**src/rtl/alu_bit_serial_seq.sv**
```systemverilog
// Bit-serial sequencer around a single ALU_1_bit slice: streams operands LSB-first,
// chains the carry through a register and reassembles F bits into a WIDTH-bit result.
module alu_bit_serial_seq #(
  parameter int WIDTH = 4,
  parameter int CNT_W = 2
) (
  input  logic             clk,
  input  logic             rst_n,
  input  logic             start,
  input  logic [WIDTH-1:0] op_a,
  input  logic [WIDTH-1:0] op_b,
  input  logic             op_cin,
  input  logic [1:0]       op_mode,
  output logic             accept_ok,
  output logic             busy,
  output logic             slice_a,
  output logic             slice_b,
  output logic             slice_cin,
  output logic             slice_m0,
  output logic             slice_m1,
  input  logic             slice_f,
  input  logic             slice_cout,
  input  logic             slice_n,
  output logic [WIDTH-1:0] result,
  output logic             result_cout,
  output logic             result_n,
  output logic             done
);

  typedef enum logic [1:0] {IDLE, RUN, DONE} state_t;

  state_t           state;
  logic [WIDTH-1:0] a_sh;
  logic [WIDTH-1:0] b_sh;
  logic [WIDTH-1:0] acc;
  logic [1:0]       mode;
  logic             carry;
  logic [CNT_W-1:0] cnt;

  localparam logic [CNT_W-1:0] LAST = CNT_W'(WIDTH - 1);

  // busy is exactly "state == RUN", so it gates the data-path outputs outside RUN
  assign slice_a   = busy & a_sh[0];
  assign slice_b   = busy & b_sh[0];
  assign slice_cin = busy & carry;
  assign slice_m0  = mode[0];
  assign slice_m1  = mode[1];

  always_ff @(posedge clk) begin
    if (!rst_n) begin
      state       <= IDLE;
      a_sh        <= '0;
      b_sh        <= '0;
      acc         <= '0;
      mode        <= '0;
      carry       <= 1'b0;
      cnt         <= '0;
      result      <= '0;
      result_cout <= 1'b0;
      result_n    <= 1'b0;
      done        <= 1'b0;
      busy        <= 1'b0;
      accept_ok   <= 1'b1;
    end else begin
      done <= 1'b0;
      case (state)
        IDLE, DONE: begin
          if (start) begin
            a_sh      <= op_a;
            b_sh      <= op_b;
            mode      <= op_mode;
            carry     <= op_cin;
            cnt       <= '0;
            state     <= RUN;
            busy      <= 1'b1;
            accept_ok <= 1'b0;
          end else begin
            state <= IDLE;
          end
        end
        RUN: begin
          carry <= slice_cout;
          a_sh  <= a_sh >> 1;
          b_sh  <= b_sh >> 1;
          acc   <= {slice_f, acc[WIDTH-1:1]};
          if (cnt == LAST) begin
            result      <= {slice_f, acc[WIDTH-1:1]};
            result_cout <= slice_cout;
            result_n    <= slice_n;
            done        <= 1'b1;
            busy        <= 1'b0;
            accept_ok   <= 1'b1;
            state       <= DONE;
          end else begin
            cnt <= cnt + 1'b1;
          end
        end
        default: begin
          state     <= IDLE;
          busy      <= 1'b0;
          accept_ok <= 1'b1;
        end
      endcase
    end
  end

endmodule

```
**config.mk**
```make
export PLATFORM = asap7
export DESIGN_NAME = alu_bit_serial_seq
export DESIGN_NICKNAME = d
export VERILOG_FILES = /design/src/rtl/alu_bit_serial_seq.sv
export SDC_FILE = /design/constraint.sdc
export NUM_CORES = 1
export LEC_CHECK = 0
export ABC_AREA = 1
export BUFFER_PORTS_ARGS = -buffer_cell BUFx2_ASAP7_75t_R
export CORE_MARGIN = 1.2
export CORE_UTILIZATION = 50
export CORNER = TC
export DETAILED_ROUTE_END_ITERATION = 10
export PLACE_DENSITY = 0.75
export RECOVER_POWER = 25
export SYNTH_ARGS = -nofsm -noshare
export SYNTH_HDL_FRONTEND = slang
export SYNTH_SLANG_ARGS = --single-unit
```
**constraint.sdc**
```tcl
# times in ps, capacitances in fF
create_clock -name clk -period 290 [get_ports clk]
set_input_delay 14.5 -clock clk [delete_from_list [all_inputs] [get_ports clk]]
set_output_delay 14.5 -clock clk [all_outputs]
set_load 2 [all_outputs]
```
==> results of run 1 <==
## per-stage QoR
step / util / cell area [µm²]
2_1_floorplan: - / 19.0
3_3_place_gp: 0.600 / 21.7
3_5_place_dp: 0.600 / 21.7
4_1_cts: 0.674 / 24.4
5_1_grt: 0.672 / 24.4
6_report: 0.672 / 24.4
## sequential cells by signal (all words and copies together) (netlist names), 2 cells and up
| name | cells |
|---|---|
| mode | 2 |
| state | 2 |
| a_sh | 4 |
| cnt | 2 |
| b_sh | 4 |
| result | 4 |
| acc | 3 |
## cell type report
type	instances	area, µm²
clock buffers	4	0.423
fillers	186	11.9
inverters	33	1.53
multi-input cells	81	8.81
flip-flops and latches	27	7.87
well taps	44	1.28
repair buffers	61	4.45
## cell usage after synthesis (all sizes together)
master / instances
INV: 33
DFFHQN: 27
NAND2: 19
AOI21: 18
NOR2: 14
OAI21: 7
AND2: 6
AOI22: 6
AO21: 5
BUF: 5
NAND3: 4
AND3: 2
## critical path: stages, from the launching register on
cell and delay [ps]:
DFFHQNx1 79, NOR2x2 52, NAND2x2 53, OAI21x1 16, BUFx2 25, NOR2x2 9
## layer usage
layer / track usage / vias up
M7: 0 / -
M6: 0 / 0
M5: 0.0284 / 0
M4: 0.0180 / 19
M3: 0.107 / 34
M2: 0.111 / 642
M1: - / 567
## cells in the final DEF, fill, tap and decap left out, types with 2 or more instances in the layout
| cell type | synthesis | routed |
|---|---|---|
| BUFx2 | 0 | 64 |
| INVx1 | 30 | 30 |
| DFFHQNx1 | 27 | 27 |
| AOI21x1 | 18 | 18 |
| NAND2x1 | 17 | 17 |
| NOR2x1 | 9 | 10 |
| OAI21x1 | 7 | 7 |
| AND2x2 | 6 | 6 |
| AOI22x1 | 6 | 6 |
| AO21x1 | 5 | 5 |
| NOR2x2 | 5 | 4 |
| NAND3x1 | 4 | 4 |
| INVx2 | 2 | 2 |
| NAND2x2 | 2 | 2 |
| AND3x1 | 2 | 2 |
## path summary, 6_finish.rpt
check	slack, ps	depth (start not counted)	to
worst max-delay path	44	5	result_n
worst min register to register	55	1	acc[1]
worst max register to register	44	5	result_n
worst min-delay path	5	3	accept_ok
## where the power goes
part / internal, mW / total, mW / leakage (nW) / switching (mW)
clock: 0.0252 / 0.0575 / 0.512 / 0.0323
combinational: 0.0198 / 0.0464 / 13.1 / 0.0266
sequential: 0.117 / 0.122 / 6.02 / 0.00473
total: 0.162 / 0.226 / 19.7 / 0.0636
## kinds of logic after synthesis
logic type | Yosys count | share of synthesized area
compound gates | 36 | 0.223
simple gates | 45 | 0.244
flops | 27 | 0.414
buf+inv | 38 | 0.119
## timing repair
item,in CTS,in global routing
endpoints found under the hold margin,19,0
resized for setup,0,0
hold buffers,31,0
==> summary.md, run 1 <==
| Metric | Value |
|---|---|
| Status | `complete, no violations` |
| Detailed Route WL | `298 µm` |
| CTS HTree Levels | `1` |
| Tcrit/Tclk final | `0.849` |
| Largest net degree at the start of global routing | `19` |
| R2r startpoint | `state[0]` |
| Clock sink total | `27` |
| HPWL Detailed | `226 µm` |
| RSZ-0062 raised after global routing | `no` |
| Slew headroom | `0.690` |
| Worst Path Required | `331 ps` |
| Mapped Cells | `146` |
| Routability cong. | `0.475` |
| Synth cell types | `18` |
| Post-CTS Setup Bufs | `0` |
| Routed wl M3 | `142 µm` |
| Wl on M2 | `122 µm` |
| Area Overhead vs Synth | `28.2%` |
| Placed Instances | `215` |
| Slew Viols, Final | `0` |
| First-pass GRT wire length | `534 µm` |
| Slew @ Worst Pin | `99.2 ps` |
| Fin Hold WS | `5.10 ps` |
| Total number of vias | `1262` |
| Leading area contributor after synthesis | `DFFHQNx1` |
| Die Span Y | `8.56 µm` |
| M4 WL | `15 µm` |
| Vias in the first global route | `1364` |
| FMAX | `4060 MHz` |
| LEAKAGE | `19.7 nW` |
| Worst-case vdd ir drop | `3050 µV` |
| Post-Syn Area | `19.0 µm²` |
| Routed WL per cell | `1.19 µm` |
| Post-DRT Antenna Nets | `0` |
| Ranking of synthesized cells by area | `DFFHQNx1, AOI21x1, NAND2x1` |
| Routed vias/inst | `5.05` |
| Register bit total from synthesis | `27` |
| Non-filler cells, final | `250` |
| Critical Path End Type | `flop` |
| Setup TNS | `0 ps` |
| Setup crit start kind | `flop` |
| Buffers on Ports | `30` |
| Worst Path Max Fanout | `14` |
| DP Worst Slack | `60.5 ps` |
| Register area share after synthesis | `0.414` |
| Number of remaining DRC errors | `0` |
| Grt total ovfl | `0` |
| Crit path DAT | `287 ps` |
| Tot Pwr | `226 µW` |
| Clk buf depth | `2` |
| Hold path start | `rst_n` |
| Core Region | `36.2 µm²` |
| Critical path class | `reg2reg` |
| Syn Nets | `163` |
| CTS root buf | `BUFx2` |
| Core Rows | `22` |
| Post-synth top area share | `0.414` |
| Initial Util | `0.524` |
| Worst Skew | `4.14 ps` |
| Final hold vios | `0` |
| Setup WS post-layout | `43.8 ps` |
| Ant. Diodes | `0` |
| First-pass DRT Iterations | `2` |
| Clock Pin Slew Worst Setup and Hold Paths | `44 ps` |
| NumNets Final | `224` |
| Clock Latency Late Sink | `51 ps` |
| # IOs | `31` |
| Origin of the worst setup path | `state[0]` |
| Die ar. | `73.3 µm²` |
| Final setup viols | `0` |
| Power per cell area | `9260 nW/µm²` |
| Yosys warnings | `1` |
| Total CTS buffers | `3` |
| Top Layer Used | `M5` |
| Post-Syn Area per Cell | `0.130 µm²` |
| MaxCap Viol Count | `0` |
| CTS tree | `done` |
| Fin crit period | `246 ps` |
| Share of cells above drive strength 1 | `0.388` |
| Tot GR Track Use | `0.0540` |
| Die width | `8.56 µm` |
| Initial drt markers | `31` |
| Min-Delay Path Class | `in2reg` |
Power figures use the tool's default switching activity.
==> run 2, diff against run 1 <==
--- a/config.mk
+++ b/config.mk
@@ -8,10 +8,10 @@
 export ABC_AREA = 1
 export BUFFER_PORTS_ARGS = -buffer_cell BUFx2_ASAP7_75t_R
 export CORE_MARGIN = 1.2
-export CORE_UTILIZATION = 50
+export CORE_UTILIZATION = 49
 export CORNER = TC
 export DETAILED_ROUTE_END_ITERATION = 10
-export PLACE_DENSITY = 0.75
+export PLACE_DENSITY = 0.76
 export RECOVER_POWER = 25
 export SYNTH_ARGS = -nofsm -noshare
 export SYNTH_HDL_FRONTEND = slang
==> constraint.sdc (replaced) <==
# times in ps, capacitances in fF
create_clock -name clk -period 225 [get_ports clk]
set_input_delay 11.25 -clock clk [delete_from_list [all_inputs] [get_ports clk]]
set_output_delay 11.25 -clock clk [all_outputs]
set_load 2 [all_outputs]
==> run 2 against run 1 <==
Effect of this change: hold slack worse by 1.7 ps; clock skew is 0.84 ps higher; via count is 4.9% higher; sequential share of layout area is 0.40 points lower; non-clock buffer count is 3 higher; die area is 1.5% higher; clock-buffer cell count stayed put; first-iteration DRC count is 61% higher; largest cell class unchanged; largest power group unchanged; highest routed layer unchanged.
==> summary.md, run 2 (synthesis results as in run 1) <==
| Metric | Value |
|---|---|
| Status | `complete, no violations` |
| Routability cong. | `0.488` |
| Final hold vios | `0` |
| Routed vias/inst | `5.23` |
| Initial drt markers | `50` |
| Initial Util | `0.520` |
| Setup TNS | `0 ps` |
| CTS HTree Levels | `1` |
| Grt total ovfl | `0` |
| Fill cells | `213` |
| Power per cell area | `11900 nW/µm²` |
| HPWL Detailed | `232 µm` |
| Ant. Diodes | `0` |
| First-pass DRT Iterations | `2` |
| Worst Skew | `4.98 ps` |
| First-pass GRT wire length | `566 µm` |
| CP max stage delay | `78 ps` |
| RSZ-0062 raised after global routing | `no` |
| Leading cell types in the layout, fill and taps excluded | `BUFx2, INVx1, DFFHQNx1` |
| Number of remaining DRC errors | `0` |
| FMAX | `4750 MHz` |
| Gr busiest metal | `M3` |
| Clock Latency Late Sink | `52 ps` |
| Crit-path slowest cell | `DFFHQNx1` |
| LEAKAGE | `20.0 nW` |
| Setup crit start kind | `flop` |
| Fin crit period | `211 ps` |
| NumNets Final | `227` |
| Core Region | `36.6 µm²` |
| Worst path bufs/invs | `1` |
| Die Span Y | `8.63 µm` |
| Die ar. | `74.4 µm²` |
| Slew headroom | `0.679` |
| Biggest regs | `a_sh x4, b_sh x4, result x4` |
| Clock sink total | `27` |
| Die width | `8.63 µm` |
| CTS tree | `done` |
| Critical path class | `reg2reg` |
| Vias in the first global route | `1410` |
| Worst Path Max Fanout | `12` |
| Worst Path Required | `262 ps` |
| Worst path top cell family by delay | `flip-flops` |
| Total number of vias | `1324` |
| MaxCap Viol Count | `0` |
| Crit path DAT | `247 ps` |
| # IOs | `31` |
| Tcrit/Tclk final | `0.936` |
| GR Layer Usage M2 | `0.111` |
| Slew Viols, Final | `0` |
| GRT M3 Usage | `0.120` |
| Clk buf depth | `2` |
| Area Overhead vs Synth | `29.9%` |
| Detailed Route WL | `315 µm` |
| Tot GR Track Use | `0.0569` |
| Clock Pin Slew Worst Setup and Hold Paths | `46 ps` |
| Share of cells above drive strength 1 | `0.402` |
| Post-DRT Antenna Nets | `0` |
| Worst-case vdd ir drop | `3870 µV` |
| CTS resizes | `0` |
| Core Rows | `22` |
| Post-CTS Setup Bufs | `0` |
| Routed WL per cell | `1.25 µm` |
| Total CTS buffers | `3` |
| Tot Pwr | `294 µW` |
| Min-Delay Path Class | `in2reg` |
| Final setup viols | `0` |
| Most common cell after layout, fill and taps aside | `BUFx2` |
| Slew @ Worst Pin | `103 ps` |
| Crit-path cells | `NAND2x2 -> INVx5 -> NOR2x2 -> NAND2x1 -> AOI21x1` |
| Critical Path End Type | `flop` |
| Buffers on Ports | `30` |
| Grt M4 use | `0.0135` |
| Largest net degree at the start of global routing | `19` |
| CTS root buf | `BUFx2` |
-- run 2: changes by cell type in the layout (fill, tap and decap cells not counted) --
cell and delta:
BUFx3 +2, BUFx2 +1, NOR2x1 -1, NOR2x2 +1
-- run 2: through the flow --
step | std cells | instance area (µm²) | hold slack, ps | setup WS [ps] | util
6_report | 253 | 24.7 | 3.43 | 14.4 | 0.675
4_1_cts | 253 | 24.7 | 2.94 | 16.0 | 0.675
5_1_grt | 253 | 24.7 | 2.45 | 5.31 | 0.675
2_1_floorplan | 146 | 19.0 | 15.8 | 30.9 | -
3_3_place_gp | 217 | 21.9 | 34.0 | 22.2 | 0.599
3_5_place_dp | 217 | 21.9 | 35.6 | 16.7 | 0.599
-- run 2: routing by layer --
| metal | part of all wire | routed length [µm] |
|---|---|---|
| M5 | 0.073 | 23 |
| M6 | 0 | 0 |
| M7 | 0 | 0 |
| M4 | 0.044 | 14 |
| M3 | 0.50 | 156 |
| M2 | 0.38 | 121 |
-- run 2: power by group --
group / internal [mW] / switching [mW] / leakage [nW] / total [mW]
Sequential: 0.151 / 0.00638 / 6.02 / 0.157
Clock: 0.0325 / 0.0432 / 0.512 / 0.0757
Combinational: 0.0268 / 0.0347 / 13.5 / 0.0615
Total: 0.210 / 0.0842 / 20.0 / 0.294
-- run 2: repair_timing --
item,in CTS,in global routing
hold buffers,32,0
endpoints found under the hold margin,20,0
setup endpoints to repair,0,0
-- run 2: worst min-delay path: cells and delay by family --
family	cells	cell delay [ps]
buf+inv	2	41
simple gates	1	13
compound gates	1	11
-- run 2: layout make-up --
cell class	instances	area, µm²	area share
clock buffer	4	0.423	0.0171
tap	44	1.28	0.0520
sequential	27	7.87	0.319
timing repair buffer	64	4.69	0.190
inverter	33	1.53	0.0621
multi-input combinational	81	8.86	0.359
-- run 2: worst paths after layout --
| path | start | endpoint | slack [ps] | depth (start not counted) |
|---|---|---|---|---|
| setup / recovery | state[0] | a_sh[2] | 14 | 5 |
| hold / removal | start | mode[1] | 3 | 4 |
| setup reg to reg | state[0] | a_sh[2] | 14 | 5 |
| hold reg to reg | mode[1] | mode[1] | 51 | 1 |
==> run 3, diff against run 2 <==
--- a/config.mk
+++ b/config.mk
@@ -6,12 +6,12 @@
 export NUM_CORES = 1
 export LEC_CHECK = 0
 export ABC_AREA = 1
-export BUFFER_PORTS_ARGS = -buffer_cell BUFx2_ASAP7_75t_R
 export CORE_MARGIN = 1.2
-export CORE_UTILIZATION = 49
+export CORE_UTILIZATION = 50
 export CORNER = TC
 export DETAILED_ROUTE_END_ITERATION = 10
-export PLACE_DENSITY = 0.76
+export DONT_BUFFER_PORTS = 1
+export PLACE_DENSITY = 0.7
 export RECOVER_POWER = 25
 export SYNTH_ARGS = -nofsm -noshare
 export SYNTH_HDL_FRONTEND = slang
==> run 3 against run 2 <==
Effect of this change: power is 1.4% higher; hold slack got worse by 2.5 ps; largest power group unchanged; global-route usage shrank 0.41 points; cell count down 3.2%; clock-buffer cell count unchanged; flip-flop and latch count unchanged; register-to-register slack lost 6 ps; sequential power about the same; fmax decreased by 2.7%; wire length is 2.9% lower; design area decreased by 1.5%; critical path depth is 2 higher; largest cell class unchanged.
==> summary.md, run 3 (synthesis results as in run 1) <==
| Metric | Value |
|---|---|
| Total number of vias | `1262` |
| Clk buf depth | `2` |
| Buffers on Ports | `0` |
| First-pass DRT Iterations | `3` |
| Grt total ovfl | `0` |
| FMAX | `4620 MHz` |
| Biggest regs | `a_sh x4, b_sh x4, result x4` |
| Share of cells above drive strength 1 | `0.378` |
| CTS root buf | `BUFx2` |
| Tot Pwr | `298 µW` |
| HPWL Detailed | `222 µm` |
| Vias in the first global route | `1284` |
| Placed Area | `19.8 µm²` |
| Origin of the worst setup path | `state[0]` |
| CTS tree | `done` |
| Number of remaining DRC errors | `0` |
| Tcrit/Tclk final | `0.962` |
| FF/Latch Area | `7.87 µm²` |
| Ant. Diodes | `0` |
| Final setup viols | `0` |
| Core Rows | `22` |
| Slew Viols, Final | `0` |
| Critical Path End Type | `flop` |
| Detailed Route WL | `306 µm` |
| Largest net degree at the start of global routing | `19` |
| Setup TNS | `0 ps` |
| Routed WL per cell | `1.25 µm` |
| Clock Latency Late Sink | `52 ps` |
| Slew headroom | `0.698` |
| Hold path start | `op_mode[0]` |
| LEAKAGE | `19.7 nW` |
| Leading cell types in the layout, fill and taps excluded | `BUFx2, INVx1, DFFHQNx1` |
| Worst Path Required | `267 ps` |
| Die width | `8.56 µm` |
| Final hold vios | `0` |
| Die Span Y | `8.56 µm` |
| Status | `complete, no violations` |
| Initial Util | `0.524` |
| Post-DRT Antenna Nets | `0` |
| R2r startpoint | `state[0]` |
| Fin crit period | `217 ps` |
| Routability cong. | `0.490` |
| Area of the multi-input gates | `8.86 µm²` |
| Power per cell area | `12300 nW/µm²` |
| Min-Delay Path Class | `in2reg` |
| # IOs | `31` |
| NumNets Final | `219` |
| Clock Pin Slew Worst Setup and Hold Paths | `46 ps` |
| Final core occ | `0.670` |
| Fill cells | `183` |
| Design Area, Final | `24.3 µm²` |
| Critical path class | `reg2reg` |
| Routed vias/inst | `5.15` |
| Slew @ Worst Pin | `96.5 ps` |
| Core Region | `36.2 µm²` |
| Area Overhead vs Synth | `27.9%` |
| Most common cell after layout, fill and taps aside | `BUFx2` |
| Non-filler cells, final | `245` |
| Clock sink total | `27` |
| CTS HTree Levels | `1` |
| MaxCap Viol Count | `0` |
| Crit path DAT | `258 ps` |
| Placed Instances | `188` |
| Worst Skew | `4.86 ps` |
| Tot GR Track Use | `0.0528` |
| Die ar. | `73.3 µm²` |
| Worst-case vdd ir drop | `4140 µV` |
| Setup crit start kind | `flop` |
| RSZ-0062 raised after global routing | `no` |
| Worst Path Max Fanout | `8` |
| Initial drt markers | `19` |
| First-pass GRT wire length | `534 µm` |
| Total CTS buffers | `3` |
## run 3: cell types whose count changed in the layout (fill, tap and decap cells not counted), sizes merged
cell  previous run  this run
BUF             68        60
## run 3: per-layer routing
layer	wire length (µm)	up-vias	global-route usage
M1	-	557	-
M2	132	649	0.118
M3	144	41	0.102
M4	15	15	0.0185
M5	13	0	0.0187
M6	0	0	0
M7	0	-	0
## run 3: report_power, final
| part | internal [mW] | switching (mW) | leakage [nW] |
|---|---|---|---|
| logic | 0.0305 | 0.0354 | 13.1 |
| registers | 0.151 | 0.00640 | 6.02 |
| clock network | 0.0325 | 0.0429 | 0.512 |
| total | 0.214 | 0.0847 | 19.7 |
## run 3: what timing repair did
action	4_1_cts	5_1_grt
gates resized for setup	0	1
setup buffers	0	7
endpoints found under the setup margin	0	2
hold buffers	46	0
endpoints found under the hold margin	25	0
## run 3: cell type report
type	instances	area share
clock buffers	4	0.0174
inverters	33	0.0630
multi-input cells	81	0.365
flip-flops and latches	27	0.324
well taps	44	0.0528
repair buffers	56	0.178
## run 3: per-stage QoR
stage / hold WS (ps) / worst slack, ps
finish: 0.979 / 8.48
global route: 0.525 / 0.746
CTS: 1.41 / 7.42
detailed placement: 11.1 / 18.5
global placement: 10.5 / 22.1
floorplan: 15.8 / 30.9
## run 3: worst paths after layout
check | endpoint | cells past startpoint | slack (ps)
hold / removal | mode[0] | 5 | 1
setup reg to reg | b_sh[3] | 7 | 8
hold reg to reg | acc[1] | 1 | 53
setup / recovery | b_sh[3] | 7 | 8
## run 3: critical path: stages, from the launching register on
cell	delay, ps
DFFHQNx1	80
NAND2x2	19
INVx5	17
BUFx4f	26
NAND2x1	9
BUFx2	20
AOI21x1	10
BUFx2	22
